`src/rtl/draw_scheduler.sv`:
```
// draw_scheduler
//   Sequences the three screen-render engines (fillscreen, makegrid,
//   mapbuilder) in fixed order fill -> grid -> map and owns the single pixel
//   port into vga_adapter. Accepts full and map-only redraw requests, queues
//   at most one pass while busy, and guards each stage with a watchdog.
//
// Ports
//   clk, rst_n                    clock, async active-low reset
//   req_full, req_map, stage_mask redraw requests; mask bit0 fill, bit1 grid, bit2 map
//   <eng>_start / <eng>_done      per-engine handshake (eng = fill, grid, map)
//   <eng>_x/_y/_colour/_plot      per-engine pixel outputs
//   vga_x/_y/_colour/_plot        muxed pixel port to vga_adapter
//   busy, frame_done              status: not idle / one-cycle end-of-pass pulse
//   timeout_err, frames_drawn     sticky abort flag / passes completed cleanly
module draw_scheduler #(
    parameter int              TO_W           = 24,
    parameter logic [TO_W-1:0] TIMEOUT_CYCLES = 24'd131072
) (
    input  logic       clk,
    input  logic       rst_n,
    input  logic       req_full,
    input  logic       req_map,
    input  logic [2:0] stage_mask,
    output logic       fill_start,
    input  logic       fill_done,
    input  logic [8:0] fill_x,
    input  logic [7:0] fill_y,
    input  logic [2:0] fill_colour,
    input  logic       fill_plot,
    output logic       grid_start,
    input  logic       grid_done,
    input  logic [8:0] grid_x,
    input  logic [7:0] grid_y,
    input  logic [2:0] grid_colour,
    input  logic       grid_plot,
    output logic       map_start,
    input  logic       map_done,
    input  logic [8:0] map_x,
    input  logic [7:0] map_y,
    input  logic [2:0] map_colour,
    input  logic       map_plot,
    output logic [8:0] vga_x,
    output logic [7:0] vga_y,
    output logic [2:0] vga_colour,
    output logic       vga_plot,
    output logic       busy,
    output logic       frame_done,
    output logic       timeout_err,
    output logic [7:0] frames_drawn
);

    typedef enum logic [2:0] {
        IDLE     = 3'd0,
        RUN_FILL = 3'd1,
        RUN_GRID = 3'd2,
        RUN_MAP  = 3'd3,
        DONE     = 3'd4
    } state_t;

    state_t          state, state_nxt;
    logic [2:0]      mask_q, mask_nxt;
    logic            pend_full, pend_map;
    logic [TO_W-1:0] wd_cnt;
    logic            accept;
    logic            in_run;
    logic            stage_done;
    logic            wd_hit;
    logic            timeout_set;

    // First enabled stage of a mask, in fill -> grid -> map order.
    function automatic state_t first_stage(input logic [2:0] m);
        if (m[0])      return RUN_FILL;
        else if (m[1]) return RUN_GRID;
        else if (m[2]) return RUN_MAP;
        else           return DONE;
    endfunction

    // Next stage after s: mask off s and everything before it.
    function automatic state_t stage_after(input state_t s, input logic [2:0] m);
        case (s)
            RUN_FILL: return first_stage({m[2:1], 1'b0});
            RUN_GRID: return first_stage({m[2], 2'b00});
            default:  return DONE;
        endcase
    endfunction

    wire want_full = req_full | pend_full;
    wire want_map  = req_map  | pend_map;

    assign in_run = (state == RUN_FILL) || (state == RUN_GRID) || (state == RUN_MAP);

    // Only the active engine's done matters.
    always_comb begin
        stage_done = 1'b0;
        case (state)
            RUN_FILL: stage_done = fill_done;
            RUN_GRID: stage_done = grid_done;
            RUN_MAP:  stage_done = map_done;
            default:  stage_done = 1'b0;
        endcase
    end

    // A zero limit disables the watchdog entirely.
    assign wd_hit      = (TIMEOUT_CYCLES != '0) && (wd_cnt == TIMEOUT_CYCLES - TO_W'(1));
    assign timeout_set = in_run && !stage_done && wd_hit;

    always_comb begin
        state_nxt = state;
        mask_nxt  = mask_q;
        accept    = 1'b0;
        case (state)
            IDLE: begin
                // Full requests win over map-only; live and pending are equivalent.
                if (want_full) begin
                    accept    = 1'b1;
                    mask_nxt  = stage_mask;
                    state_nxt = first_stage(stage_mask);
                end else if (want_map) begin
                    accept    = 1'b1;
                    mask_nxt  = 3'b100;
                    state_nxt = RUN_MAP;
                end
            end
            RUN_FILL, RUN_GRID, RUN_MAP: begin
                if (stage_done)  state_nxt = stage_after(state, mask_q);
                else if (wd_hit) state_nxt = DONE;
            end
            DONE:    state_nxt = IDLE;
            default: state_nxt = IDLE;
        endcase
    end

    // Control outputs are registered from the next state so they change
    // exactly with the state and never glitch on decode.
    always_ff @(posedge clk or negedge rst_n) begin
        if (!rst_n) begin
            state        <= IDLE;
            mask_q       <= 3'b000;
            pend_full    <= 1'b0;
            pend_map     <= 1'b0;
            wd_cnt       <= '0;
            fill_start   <= 1'b0;
            grid_start   <= 1'b0;
            map_start    <= 1'b0;
            busy         <= 1'b0;
            frame_done   <= 1'b0;
            timeout_err  <= 1'b0;
            frames_drawn <= 8'd0;
        end else begin
            state      <= state_nxt;
            mask_q     <= mask_nxt;
            fill_start <= (state_nxt == RUN_FILL);
            grid_start <= (state_nxt == RUN_GRID);
            map_start  <= (state_nxt == RUN_MAP);
            busy       <= (state_nxt != IDLE);
            frame_done <= (state_nxt == DONE);

            // Stage entry is always a state change, so that clears the counter.
            if (state_nxt != state)
                wd_cnt <= '0;
            else if (in_run && (wd_cnt != '1))
                wd_cnt <= wd_cnt + TO_W'(1);

            if (accept)
                timeout_err <= 1'b0;
            else if (timeout_set)
                timeout_err <= 1'b1;

            // One queued pass at most: repeats just re-set the same flags.
            if (accept) begin
                pend_full <= 1'b0;
                pend_map  <= 1'b0;
            end else if (state != IDLE) begin
                if (req_full) pend_full <= 1'b1;
                if (req_map)  pend_map  <= 1'b1;
            end

            // timeout_err is cleared on acceptance, so in DONE it reflects this pass.
            if ((state == DONE) && !timeout_err)
                frames_drawn <= frames_drawn + 8'd1;
        end
    end

    always_comb begin
        vga_x      = 9'd0;
        vga_y      = 8'd0;
        vga_colour = 3'd0;
        vga_plot   = 1'b0;
        case (state)
            RUN_FILL: begin
                vga_x = fill_x; vga_y = fill_y; vga_colour = fill_colour; vga_plot = fill_plot;
            end
            RUN_GRID: begin
                vga_x = grid_x; vga_y = grid_y; vga_colour = grid_colour; vga_plot = grid_plot;
            end
            RUN_MAP: begin
                vga_x = map_x; vga_y = map_y; vga_colour = map_colour; vga_plot = map_plot;
            end
            default: ;
        endcase
    end

endmodule

```
`config.mk`:
```
export PLATFORM = asap7
export DESIGN_NAME = draw_scheduler
export DESIGN_NICKNAME = d
export VERILOG_FILES = /design/src/rtl/draw_scheduler.sv
export SDC_FILE = /design/constraint.sdc
export NUM_CORES = 1
export LEC_CHECK = 0
export BUFFER_PORTS_ARGS = -buffer_cell BUFx3_ASAP7_75t_R
export CORE_MARGIN = 1
export CORE_UTILIZATION = 45
export CORNER = BC
export CTS_CLUSTER_DIAMETER = 20
export DETAILED_ROUTE_END_ITERATION = 10
export PLACE_DENSITY = 0.72
export SETUP_SLACK_MARGIN = 40.0
export SYNTH_ARGS = -nofsm -noshare
export SYNTH_HDL_FRONTEND = slang
export SYNTH_SLANG_ARGS = --single-unit
export TNS_END_PERCENT = 30
```
`constraint.sdc`:
```
# times in ps, capacitances in fF
create_clock -name clk -period 620 [get_ports clk]
set_input_delay 62 -clock clk [delete_from_list [all_inputs] [get_ports clk]]
set_output_delay 62 -clock clk [all_outputs]
set_load 2 [all_outputs]
```
Word level (Yosys, flattened, before mapping)

Cells that the tools add are included.
Widths: inputs -> output; s select.

Reduce and logical (&&, ||, !) cells: 21
Mux-type cells: 31
Add/subtract/negate cells: 2
Equality and inequality tests: 11
Bitwise gates (word level): 2

Operators with widths:

| cell                  | count |
|---|---|
| $mux 24               | 2 |
| $mux 3                | 11 |
| $pmux 9 s3            | 1 |
| $add 24x1->24 const B | 1 |
| $eq 24x17->1 const B  | 1 |
| $ne 24x24->1 const B  | 1 |
| $pmux 8 s3            | 1 |
| $eq 3x2->1 const B    | 4 |
| $pmux 3 s2            | 2 |
| $reduce_bool 2->1     | 6 |
| $mux 1                | 11 |
| $pmux 3 s3            | 1 |
| $add 8x1->8 const B   | 1 |
| $eq 3x1->1 const B    | 2 |
| $eq 3x3->1 const B    | 2 |
| $pmux 1 s3            | 2 |
| $reduce_and 2->1      | 3 |
| $reduce_bool 3->1     | 2 |
| $logic_and 1x1->1     | 4 |
| $logic_not 3->1       | 1 |
| $ne 3x3->1            | 1 |
| $reduce_or 3->1       | 1 |
| $logic_not 1->1       | 2 |
| $logic_or 1x1->1      | 2 |
| $or 1x1->1            | 2 |

Register bits after elaboration: 46
Output and inout bits: 35
Bits of input ports: 73
Logic and storage cells: 79

Depth between registers and ports, before layout

Gate-level depths: netlist of run 1.

Word-level depth: 7
Gate-level depth with buffers: 9
Mapped depth without buffers: 7

Worst setup path before layout of run 1

No wires, ideal clock.

Path kind: reg-to-reg
From: reg wd_cnt[0]
To: reg wd_cnt[13]
Period minus slack after synthesis: 259.4 ps
Stages on the path, launching flop included: 10
Data arrival time: 254.5 ps
Path buffers: 3
Data required time: 615.1 ps
Slack: 360.6 ps
Setup time: 4.9 ps
Path through: DFFASRHQNx1 OR4x1 BUFx6f OR3x2 OR4x1 OR3x2 OA211x2 BUFx6f BUFx12f AND4x2

Longest elaborated chain between the ends: 6
Elaborated cells on any way between the ends: 11
Those cells by class: add/sub: 1; eq/ne: 3; mux: 5; reduce/logical: 2

RTL lines:

| element                                             | line | source |
|---|---|---|
| start: declaration                                  | 63   | `logic [TO_W-1:0] wd_cnt;` |
| start signal: assignment                            | 162  | `wd_cnt <= wd_cnt + TO_W'(1);` |
| $eq 24x17->1                                        | 104  | `assign wd_hit = (TIMEOUT_CYCLES != '0) && (wd_cnt == TIMEOUT_CYCLES - TO_W'(1));` |
| $mux 3                                              | 126  | `else if (wd_hit) state_nxt = DONE;` |
| $mux 3                                              | 125  | `if (stage_done) state_nxt = stage_after(state, mask_q);` |
| $pmux 3 s2                                          | 111  | `case (state)` |
| $ne 3x3->1                                          | 159  | `if (state_nxt != state)` |
| $mux 24 / $reduce_bool 2->1 (equally long branches) | n/a  |  |

Parallel ways exist; a longest one is shown, timed or not. The select of a mux whose other input is x is not followed.
A chain may end at the register's enable or synchronous reset.

Worst setup path after layout of run 1

From: reg state[0]
To: reg wd_cnt[17]

Longest elaborated chain between the ends: 6
Elaborated cells on any way between the ends: 18
Those cells by class: eq/ne: 4; mux: 8; reduce/logical: 6

RTL lines:

| element                                             | line        | source |
|---|---|---|
| start: declaration                                  | 60          | `state_t state, state_nxt;` |
| start signal: assignment                            | 150         | `state <= state_nxt;` |
| $eq 3x2->1, or another cell as far along            | 90, 95, 111 |  |
| $pmux 1 s3 / $pmux 3 s2 (equally long branches)     | 95, 80      |  |
| $mux 3                                              | 125         |  |
| $pmux 3 s2                                          | 111         |  |
| $ne 3x3->1                                          | 159         |  |
| $mux 24 / $reduce_bool 2->1 (equally long branches) | n/a         |  |

Parallel ways exist; a longest one is shown, timed or not.

==> impl_results.md, run 1 <==
* ANT nets after route at 0
* Yosys top cell by area: DFFASRHQNx1
* Startpoint Class: flip-flop
* First-pass GRT wire length at 1.607 mm
* H-tree depth at 2
* Port bufs at ~110
* Dpl hpwl at around 760 um
* Worst vdd ir at 3.161 mV
* Final antenna diode count at 0
* Synth cell count leaders: AND2x2 (52), DFFASRHQNx1 (44), INVx1 (30)
* Lkg Pwr at roughly 31 nW
* Cts hold-fix bufs at 0
* TNS Setup at 0 ps
* Worst EP arrival at 431 ps
* Fmax at 2471 MHz
* Leading post-synthesis cells by cell area: DFFASRHQNx1 (37%), AND2x2 (10%), AO22x1 (6.0%)
* Final Setup Violations at 0
* WP data required at 647 ps
* Reg2reg start: state[0]
* Vias per cell at approximately 6.6
* Relative slew slack at 0.3951
* Vias in the first global route at 3376
* Power density cells at 9339 nW/um2
* Post-synth ARST share at 1.000
* Initial core utilization at 0.4552
* CTS tree: done
* RSZ-0062 raised after global routing: no
* FF+latch count, synth at 44
* Post-synthesis sequential area ratio at 0.3651
* Status: finished clean
* DR vias at roughly 3600
* Top FF cell, synth: DFFASRHQNx1
* Clk sinks at 44
* Most common cell in the synthesized netlist: AND2x2
* Final RePlAce weighted congestion at 0.5635
* Die Height at ~12 um
* Final Hold Fails at 0
* Min Tclk post-route at 404.8 ps
* Number of placed I/O pins at 108
* Post-route DRC at 0
* Synth Warn # at 1
* WL/cell at ~1.8 um
* Inserted Clock Buffers at 5
* Worst-margin pin slew at about 190 ps
* All-Layer GR Usage at 0.08250
* Post-synth top area share at 0.3651
* Worst Reg-to-Reg Cells at 6
* Root Buffer: BUFx2
* Synth Area per Inst at approximately 0.13 um2
* CTS Buffer Depth at 2
* Final global-route overflow total at 0
* Power, Total at roughly 540 uW
* Mapped Cells at between 300 and 400
* Final nets at between 500 and 600
* Clock slew at reported path FFs at approximately 30 ps
* Post-Synthesis Cell Area at approximately 46 um2
* Clk_skew at approximately 4.9 ps
* Row cnt at 37
* Die W at approximately 12 um
* Detailed Route WL at ~1.0 mm
* Core ar. at 100.3 um2
* Max-slew violation count at 0
* Largest net degree at the start of global routing at 45
* Worst hold path type: primary input to async pin
* Setup Buffers After CTS at 0
* Layout cell share with drive strength beyond 1 at 0.4664
* R2R Path End: wd_cnt[17]
* Synth cell types at 35
* DRT iter0 DRCs at 85
* Critical path fanouts, max at 32
* Critical path class: flip-flop to flip-flop
* Final Cycle Share at 0.6528
* MaxCap Viol Count at 0
* Setup slack, reg-to-reg at about 220 ps
* Post-CTS Resized at 0
* Die area at between 100 and 150 um2
* Worst-skew pair later-pin latency at approximately 40 ps
* First-pass DRT Iterations at 3
* Crit. End Element: flip-flop
* Synthesis-to-layout area growth at 25.98%
==> report_power, final <==
| part | internal [mW] | switching, mW | total (mW) |
|---|---|---|---|
| Clock | 0.0264 | 0.0348 | 0.0611 |
| Sequential | 0.0997 | 0.0309 | 0.131 |
| Combinational | 0.172 | 0.173 | 0.346 |
==> through the flow <==
| stage | instance area, um2 | setup slack, ps | cells | hold slack, ps | utilization |
|---|---|---|---|---|---|
| after floorplan | 47.56 | 360.6 | 383 | 40.03 | - |
| after global placement | 56.76 | 236.2 | 542 | 41.55 | 0.5657 |
| after detailed placement | 56.76 | 231.5 | 542 | 43.56 | 0.5657 |
| after CTS | 57.55 | 225.0 | 550 | 30.49 | 0.5735 |
| after global routing | 57.55 | 199.4 | 550 | 27.77 | 0.5735 |
| final | 57.55 | 215.2 | 550 | 27.01 | 0.5735 |
==> cell usage in the layout, fill, tap and decap left out <==
cell type / count
BUFx3: 107
OR4x1: 13
AO22x1: 21
OA22x2: 1
BUFx8: 2
TIEHIx1: 44
OR5x1: 2
OR3x1: 18
NOR2x1: 7
DFFASRHQNx1: 44
OA21x2: 2
INVx1: 30
NAND2x1: 14
BUFx2: 5
OR2x2: 5
AND4x1: 5
AOI211x1: 1
OA211x2: 4
AOI221x1: 1
AND2x2: 52
OAI21x1: 8
OR3x2: 2
AND3x2: 11
AO32x1: 3
XNOR2x2: 8
AO221x1: 1
XOR2x2: 8
AND4x2: 11
OR4x2: 1
NOR3x1: 3
INVx3: 1
AOI21x1: 6
AO21x1: 27
AND3x1: 6
INVx2: 2
==> state kept, by name (all words and copies together), names as in the netlist <==
signal and count:
timeout_err 1, state 2, grid_start 1, busy 1, frame_done 1, pend_full 1, map_start 1, mask_q 2
fill_start 1, frames_drawn 8, pend_map 1, wd_cnt 24
==> cell families after synthesis <==
kind of cell,after synthesis,share of synthesized area
buffers and inverters,54,0.08203
AOI/OAI and AO/OA,75,0.1848
other,1,0.0009575
DFF,44,0.3651
and+or+nand+nor,150,0.3109
xor gates and xnor gates,16,0.05618
==> per-layer routing <==
| metal | up-vias | track usage | routed length [um] |
|---|---|---|---|
| M6 | 0 | 0 | 0 |
| M2 | 1945 | 0.2148 | 421 |
| M4 | 30 | 0.02243 | 124 |
| M3 | 262 | 0.1480 | 429 |
| M5 | 0 | 0.02236 | 26 |
| M1 | 1408 | - | - |
| M7 | - | 0 | 0 |
==> worst max path at each step <==
| stage | start | end | slack, ps | cells after the start |
|---|---|---|---|---|
| 4_1_cts | state[0] | wd_cnt[17] | 225 | 6 |
| 3_5_place_dp | state[0] | wd_cnt[1] | 231 | 6 |
| 2_1_floorplan | wd_cnt[0] | wd_cnt[13] | 361 | 9 |
| 3_3_place_gp | state[0] | wd_cnt[1] | 236 | 6 |
| 6_report | state[0] | wd_cnt[17] | 215 | 6 |
| 5_1_grt | state[0] | wd_cnt[1] | 199 | 6 |
==> critical path, stage by stage, from the launching register on <==
cell and delay [ps]:
DFFASRHQNx1 112, INVx2 59, AOI21x1 28, NOR3x1 26, AO21x1 24, AOI211x1 78, AND4x2 46
==> layout make-up <==
| type | instances | area [um2] |
|---|---|---|
| tie cells | 44 | 1.925 |
| fillers | 558 | 42.79 |
| inverters | 32 | 1.429 |
| repair buffers | 107 | 9.360 |
| well taps | 74 | 2.158 |
| clock inverters | 1 | 0.07290 |
| multi-input cells | 241 | 25.21 |
| clock buffers | 7 | 0.7144 |
| flip-flops and latches | 44 | 16.68 |
(Power assumes the default switching activity.)
==> run 2: changes to the inputs <==
==> constraint.sdc (replaced) <==
# times in ps, capacitances in fF
create_clock -name clk -period 399 [get_ports clk]
set_input_delay 39.9 -clock clk [delete_from_list [all_inputs] [get_ports clk]]
set_output_delay 39.9 -clock clk [all_outputs]
set_load 2 [all_outputs]
==> run 2 against run 1 <==
  * Sequential power up 41%
  * Sequential share of layout area decreased by 0.18 points
  * Maximum frequency up 30%
  * Die area did not move
  * Critical path depth stayed put
  * Final area rose by 0.61%
  * Wire length is 0.90% higher
  * Setup slack got worse by 130 ps
  * Critical endpoint is now wd_cnt[22]
==> impl_results.md, run 2 (synthesis results as in run 1) <==
* Die area at around 150 um2
* Worst-margin pin slew at 118.4 ps
* Slowest-stage cell, CP: OAI21x1
* Worst path cell trace: OR4x1, OR4x1, OAI21x1, NOR3x1, XNOR2x2, AND3x2
* Commonest non-fill, non-tap cell in the layout: BUFx3
* Largest register FFs at 24
* Critical path class: flip-flop to flip-flop
* Root Buffer: BUFx2
* Clk_skew at 4.882 ps
* Startpoint Class: flip-flop
* Port bufs at between 100 and 150
* CTS tree: done
* Post-route DRC at 0
* Worst EP arrival at 340 ps
* DRT iter0 DRCs at 77
* All-Layer GR Usage at 0.08335
* DR vias at ~3600
* Worst-skew pair later-pin latency at 41 ps
* Final nets at about 550
* WL/cell at 1.823 um
* Final Setup Violations at 0
* TNS Setup at 0 ps
* Detailed Route WL at roughly 1 mm
* CP most frequent cell: OR4x1
* Final RePlAce weighted congestion at 0.5684
* Final global-route overflow total at 0
* Status: finished clean
* Cts hold-fix bufs at 0
* Fmax at roughly 3200 MHz
* Setup Buffers After CTS at 0
* WP data required at 427 ps
* MaxCap Viol Count at 0
* First-pass GRT wire length at around 1.6 mm
* Final antenna diode count at 0
* Biggest register: wd_cnt
* Lkg Pwr at approximately 31 nW
* ANT nets after route at 0
* RSZ-0062 raised after global routing: no
* Final Cycle Share at 0.7832
* Finished Core Util at 0.5770
* Initial core utilization at 0.4552
* Vias per cell at between 6 and 7
* Final Hold Fails at 0
* Largest registers: wd_cnt x24, frames_drawn x8
* Max incr delay on CP at 61 ps
* Crit. End Element: flip-flop
* Relative slew slack at 0.6301
* First-pass DRT Iterations at 3
* Power density cells at roughly 15000 nW/um2
* H-tree depth at 2
* Dpl hpwl at roughly 760 um
* CTS Buffer Depth at 2
* Largest net degree at the start of global routing at between 40 and 50
* Most frequent cells in the layout: BUFx3 (111), AND2x2 (52), DFFASRHQNx1 (44), TIEHIx1 (44), INVx1 (30)
* Worst hold path type: primary input to async pin
* Clk sinks at between 40 and 50
* Row cnt at 37
* Min Tclk post-route at 312.5 ps
* Number of placed I/O pins at between 100 and 150
* Die Height at around 12 um
* Layout cell share with drive strength beyond 1 at 0.4708
* Die W at around 12 um
* Synthesis-to-layout area growth at 26.75%
* # fillers at between 500 and 600
* Max-slew violation count at 0
* Inserted Clock Buffers at 5
* Worst vdd ir at approximately 5.0 mV
* Core ar. at 100.3 um2
* Critical path fanouts, max at 21
* Vias in the first global route at between 3000 and 4000
* Post-CTS Resized at 0
* Clock slew at reported path FFs at 30 ps
## run 2: cell count changes in the layout (fill, tap and decap cells not counted), sizes merged
cell  before  now
BUF      114  118
## run 2: final timing paths
path,start,slack [ps],depth (start not counted),endpoint
hold reg to reg,timeout_err,44,1,timeout_err
setup / recovery,wd_cnt[0],87,6,wd_cnt[22]
max in group asynchronous,rst_n,363,1,fill_start
min in group clk,stage_mask[1],11,2,mask_q[1]
hold / removal,rst_n,2,1,wd_cnt[3]
setup reg to reg,wd_cnt[0],87,6,wd_cnt[22]
## run 2: final cells by class
cell class	instances	area [um2]	area share
multi-input cells	241	25.21	0.4354
tie cells	44	1.925	0.03324
flip-flops and latches	44	16.68	0.2881
well taps	74	2.158	0.03727
clock buffers	7	0.7144	0.01234
repair buffers	111	9.710	0.1677
clock inverters	1	0.07290	0.001259
inverters	32	1.429	0.02468
## run 2: worst max-delay path, delay by kind of cell, from the launching register on
| family | cells | cell delay (ps) |
|---|---|---|
| flip-flops | 1 | 58 |
| AND/OR/NAND/NOR | 4 | 149 |
| AO/OA/AOI/OAI | 1 | 61 |
| XOR/XNOR | 1 | 27 |
## run 2: power breakdown
group	internal [mW]	switching (mW)	total [mW]	leakage, nW
clock	0.0410	0.0536	0.0946	0.571
sequential	0.155	0.0304	0.185	4.58
combinational	0.272	0.289	0.561	25.8
## run 2: layer usage
metal / wire [um] / part of all wire / vias to the layer above / track usage
M7: 0 / 0 / - / 0
M6: 0 / 0 / 0 / 0
M5: 24 / 0.024 / 0 / 0.02180
M4: 138 / 0.14 / 27 / 0.02864
M3: 421 / 0.42 / 254 / 0.1403
M2: 426 / 0.42 / 1929 / 0.2233
M1: - / - / 1416 / -
## run 2: stage by stage
step | power, mW | worst slack [ps] | hold WS [ps] | cell area (um2) | instances
floorplan | 0.6783 | 139.6 | 23.00 | 47.56 | 383
global placement | 0.7464 | 99.98 | 41.40 | 57.11 | 546
detailed placement | 0.7500 | 95.01 | 43.49 | 57.11 | 546
CTS | 0.8443 | 89.23 | 7.418 | 57.90 | 554
global route | 0.8749 | 75.89 | 1.086 | 57.90 | 554
finish | 0.8408 | 86.51 | 2.327 | 57.90 | 554
==> run 3: changes to the inputs <==
==> constraint.sdc (replaced) <==
# times in ps, capacitances in fF
create_clock -name clk -period 296 [get_ports clk]
set_input_delay 29.6 -clock clk [delete_from_list [all_inputs] [get_ports clk]]
set_output_delay 29.6 -clock clk [all_outputs]
set_load 2 [all_outputs]
==> run 3 against run 2 <==
  * Register-to-register slack worse by 48 ps
  * Maximum frequency up 21%
  * Cell count up 4.7%
  * Critical path type unchanged
  * Sequential share of layout area is 1.1 points lower
  * Total power increased by 43%
==> impl_results.md, run 3 (synthesis results as in run 1) <==
* Status: finished clean
* Port bufs at approximately 110
* Final Setup Violations at 0
* Crit path from: state[0]
* Clk pwr share at 0.097
* Inserted Clock Buffers at 5
* Final nets at 578
* Die area at ~150 um2
* Worst hold path type: primary input to async pin
* Crit. End Element: flip-flop
* Placed cell count at around 550
* Post-route DRC at 0
* Non-Filler Instances at a little under 600
* Largest registers: wd_cnt x24, frames_drawn x8
* Logic pwr share at 0.698
* M3 Routed Length at around 460 um
* Routing usage on M4 at 0.02567
* TNS Setup at 0 ps
* Int Pwr at 664.1 uW
* Core ar. at 100.3 um2
* Die Height at 12.08 um
* R2R Path End: wd_cnt[1]
* Busiest grt layer: M2
* Vias per cell at approximately 6.6
* Finished Core Util at 0.6010
* Relative slew slack at 0.6095
* CTS Buffer Depth at 2
* Sw Ratio at 0.4467
* Row cnt at 37
* Clk sinks at 44
* Critical path class: flip-flop to flip-flop
* Die W at about 12 um
* Fmax at 3880 MHz
* DRT iter0 DRCs at 59
* Worst Setup Slack, final at between 30 and 40 ps
* Initial core utilization at 0.4552
* Largest register FFs at 24
* Pre-CTS setup slack at 17.39 ps
* First-pass DRT Iterations at 4
* Commonest non-fill, non-tap cell in the layout: BUFx3
* Layout cell share with drive strength beyond 1 at 0.5000
* DR vias at approximately 3800
* Critical path fanouts, max at 24
* WL/cell at around 1.8 um
* Worst EP arrival at roughly 290 ps
* GR Util M2 at 0.2312
* Reg power frac at 0.204
* Dpl hpwl at slightly below 800 um
* M3 Track Usage GR at 0.1538
* Root Buffer: BUFx2
* Min Tclk post-route at 257.8 ps
* MaxCap Viol Count at 0
* M2 wire length at approximately 450 um
* Final global-route overflow total at 0
* Power density cells at around 20000 nW/um2
* Startpoint Class: flip-flop
* Final Hold Fails at 0
* H-tree depth at 2
* Sw power at roughly 540 uW
* Final antenna diode count at 0
* Lkg Pwr at between 30 and 40 nW
* Max-slew violation count at 0
* Detailed Route WL at 1.065 mm
* Reg2reg start: state[0]
* Synthesis-to-layout area growth at 32.01%
* Clk_skew at between 5 and 6 ps
* Setup slack, reg-to-reg at about 38 ps
* ANT nets after route at 0
* Number of placed I/O pins at about 110
* Largest net degree at the start of global routing at 45
* Worst vdd ir at 7.315 mV
* All-Layer GR Usage at 0.08699
* Biggest register: wd_cnt
* Vias in the first global route at roughly 3500
* Worst-skew pair later-pin latency at 43 ps
* WP data required at approximately 330 ps
* Final RePlAce weighted congestion at around 0.53
* CP endpoint: wd_cnt[1]
* M4 Wirelength at 133 um
* First-pass GRT wire length at between 1.5 and 2 mm
* Most frequent cells in the layout: BUFx3 (129), AND2x2 (51), DFFASRHQNx1 (44), TIEHIx1 (44), INVx1 (30)
* Worst Reg-to-Reg Cells at 7
* CTS tree: done
* Worst-margin pin slew at around 120 ps
* # fillers at 557
* Final Cycle Share at 0.8708
* RSZ-0062 raised after global routing: yes
* Clock slew at reported path FFs at approximately 35 ps
[run 3: per-stage QoR]
| step | power (mW) | hold WS [ps] | area (um2) |
|---|---|---|---|
| after global routing | 1.247 | 4.918 | 60.30 |
| after global placement | 1.026 | 41.32 | 57.72 |
| final | 1.200 | 6.934 | 60.30 |
| after detailed placement | 1.033 | 42.05 | 57.72 |
| after CTS | 1.180 | 5.544 | 59.41 |
| after floorplan | 0.9145 | 12.70 | 47.56 |
[run 3: repair_timing]
action,CTS,global route
endpoints found under the setup margin,45,46
resized for setup,4,3
hold endpoints to repair,24,1
hold buffers,2,1
setup buffers,7,7
pin swaps,2,0
cloned,1,1
[run 3: worst min path at each step]
| stage | start | endpoint | depth (start not counted) |
|---|---|---|---|
| after floorplan | rst_n | busy | 0 |
| after global placement | timeout_err | timeout_err | 1 |
| after detailed placement | timeout_err | timeout_err | 1 |
| after CTS | rst_n | wd_cnt[5] | 2 |
| after global routing | stage_mask[2] | mask_q[2] | 4 |
| final | rst_n | wd_cnt[5] | 3 |
[run 3: critical path, stage by stage (launching register included)]
cell and delay (ps):
DFFASRHQNx1 62, BUFx6f 26, AND3x2 23, OA211x2 32, AO21x1 20, AOI211x1 14, BUFx4f 23, AND4x2 31
[run 3: area by class of cell]
class                   count  area [um2]  share of cell area
clock inverters             3      0.3062            0.005077
repair buffers            135       11.91              0.1975
tie cells                  44       1.925             0.03191
well taps                  74       2.158             0.03578
inverters                  32       1.443             0.02394
flip-flops and latches     44       16.68              0.2766
clock buffers               5      0.3645            0.006044
multi-input cells         243       25.52              0.4231
[run 3: layer usage]
layer  vias up  share of wire
M1        1474              -
M2        2088           0.42
M4          28           0.12
M7           -              0
M5           0          0.020
M3         257           0.43
M6           0              0
[run 3: power by group through the flow]
| stage | clock (mW) | sequential [mW] | combinational, mW |
|---|---|---|---|
| after floorplan | 0 | 0.242 | 0.672 |
| after global placement | 0 | 0.253 | 0.773 |
| after detailed placement | 0 | 0.254 | 0.779 |
| after CTS | 0.120 | 0.245 | 0.815 |
| after global routing | 0.126 | 0.248 | 0.872 |
| final | 0.117 | 0.245 | 0.838 |
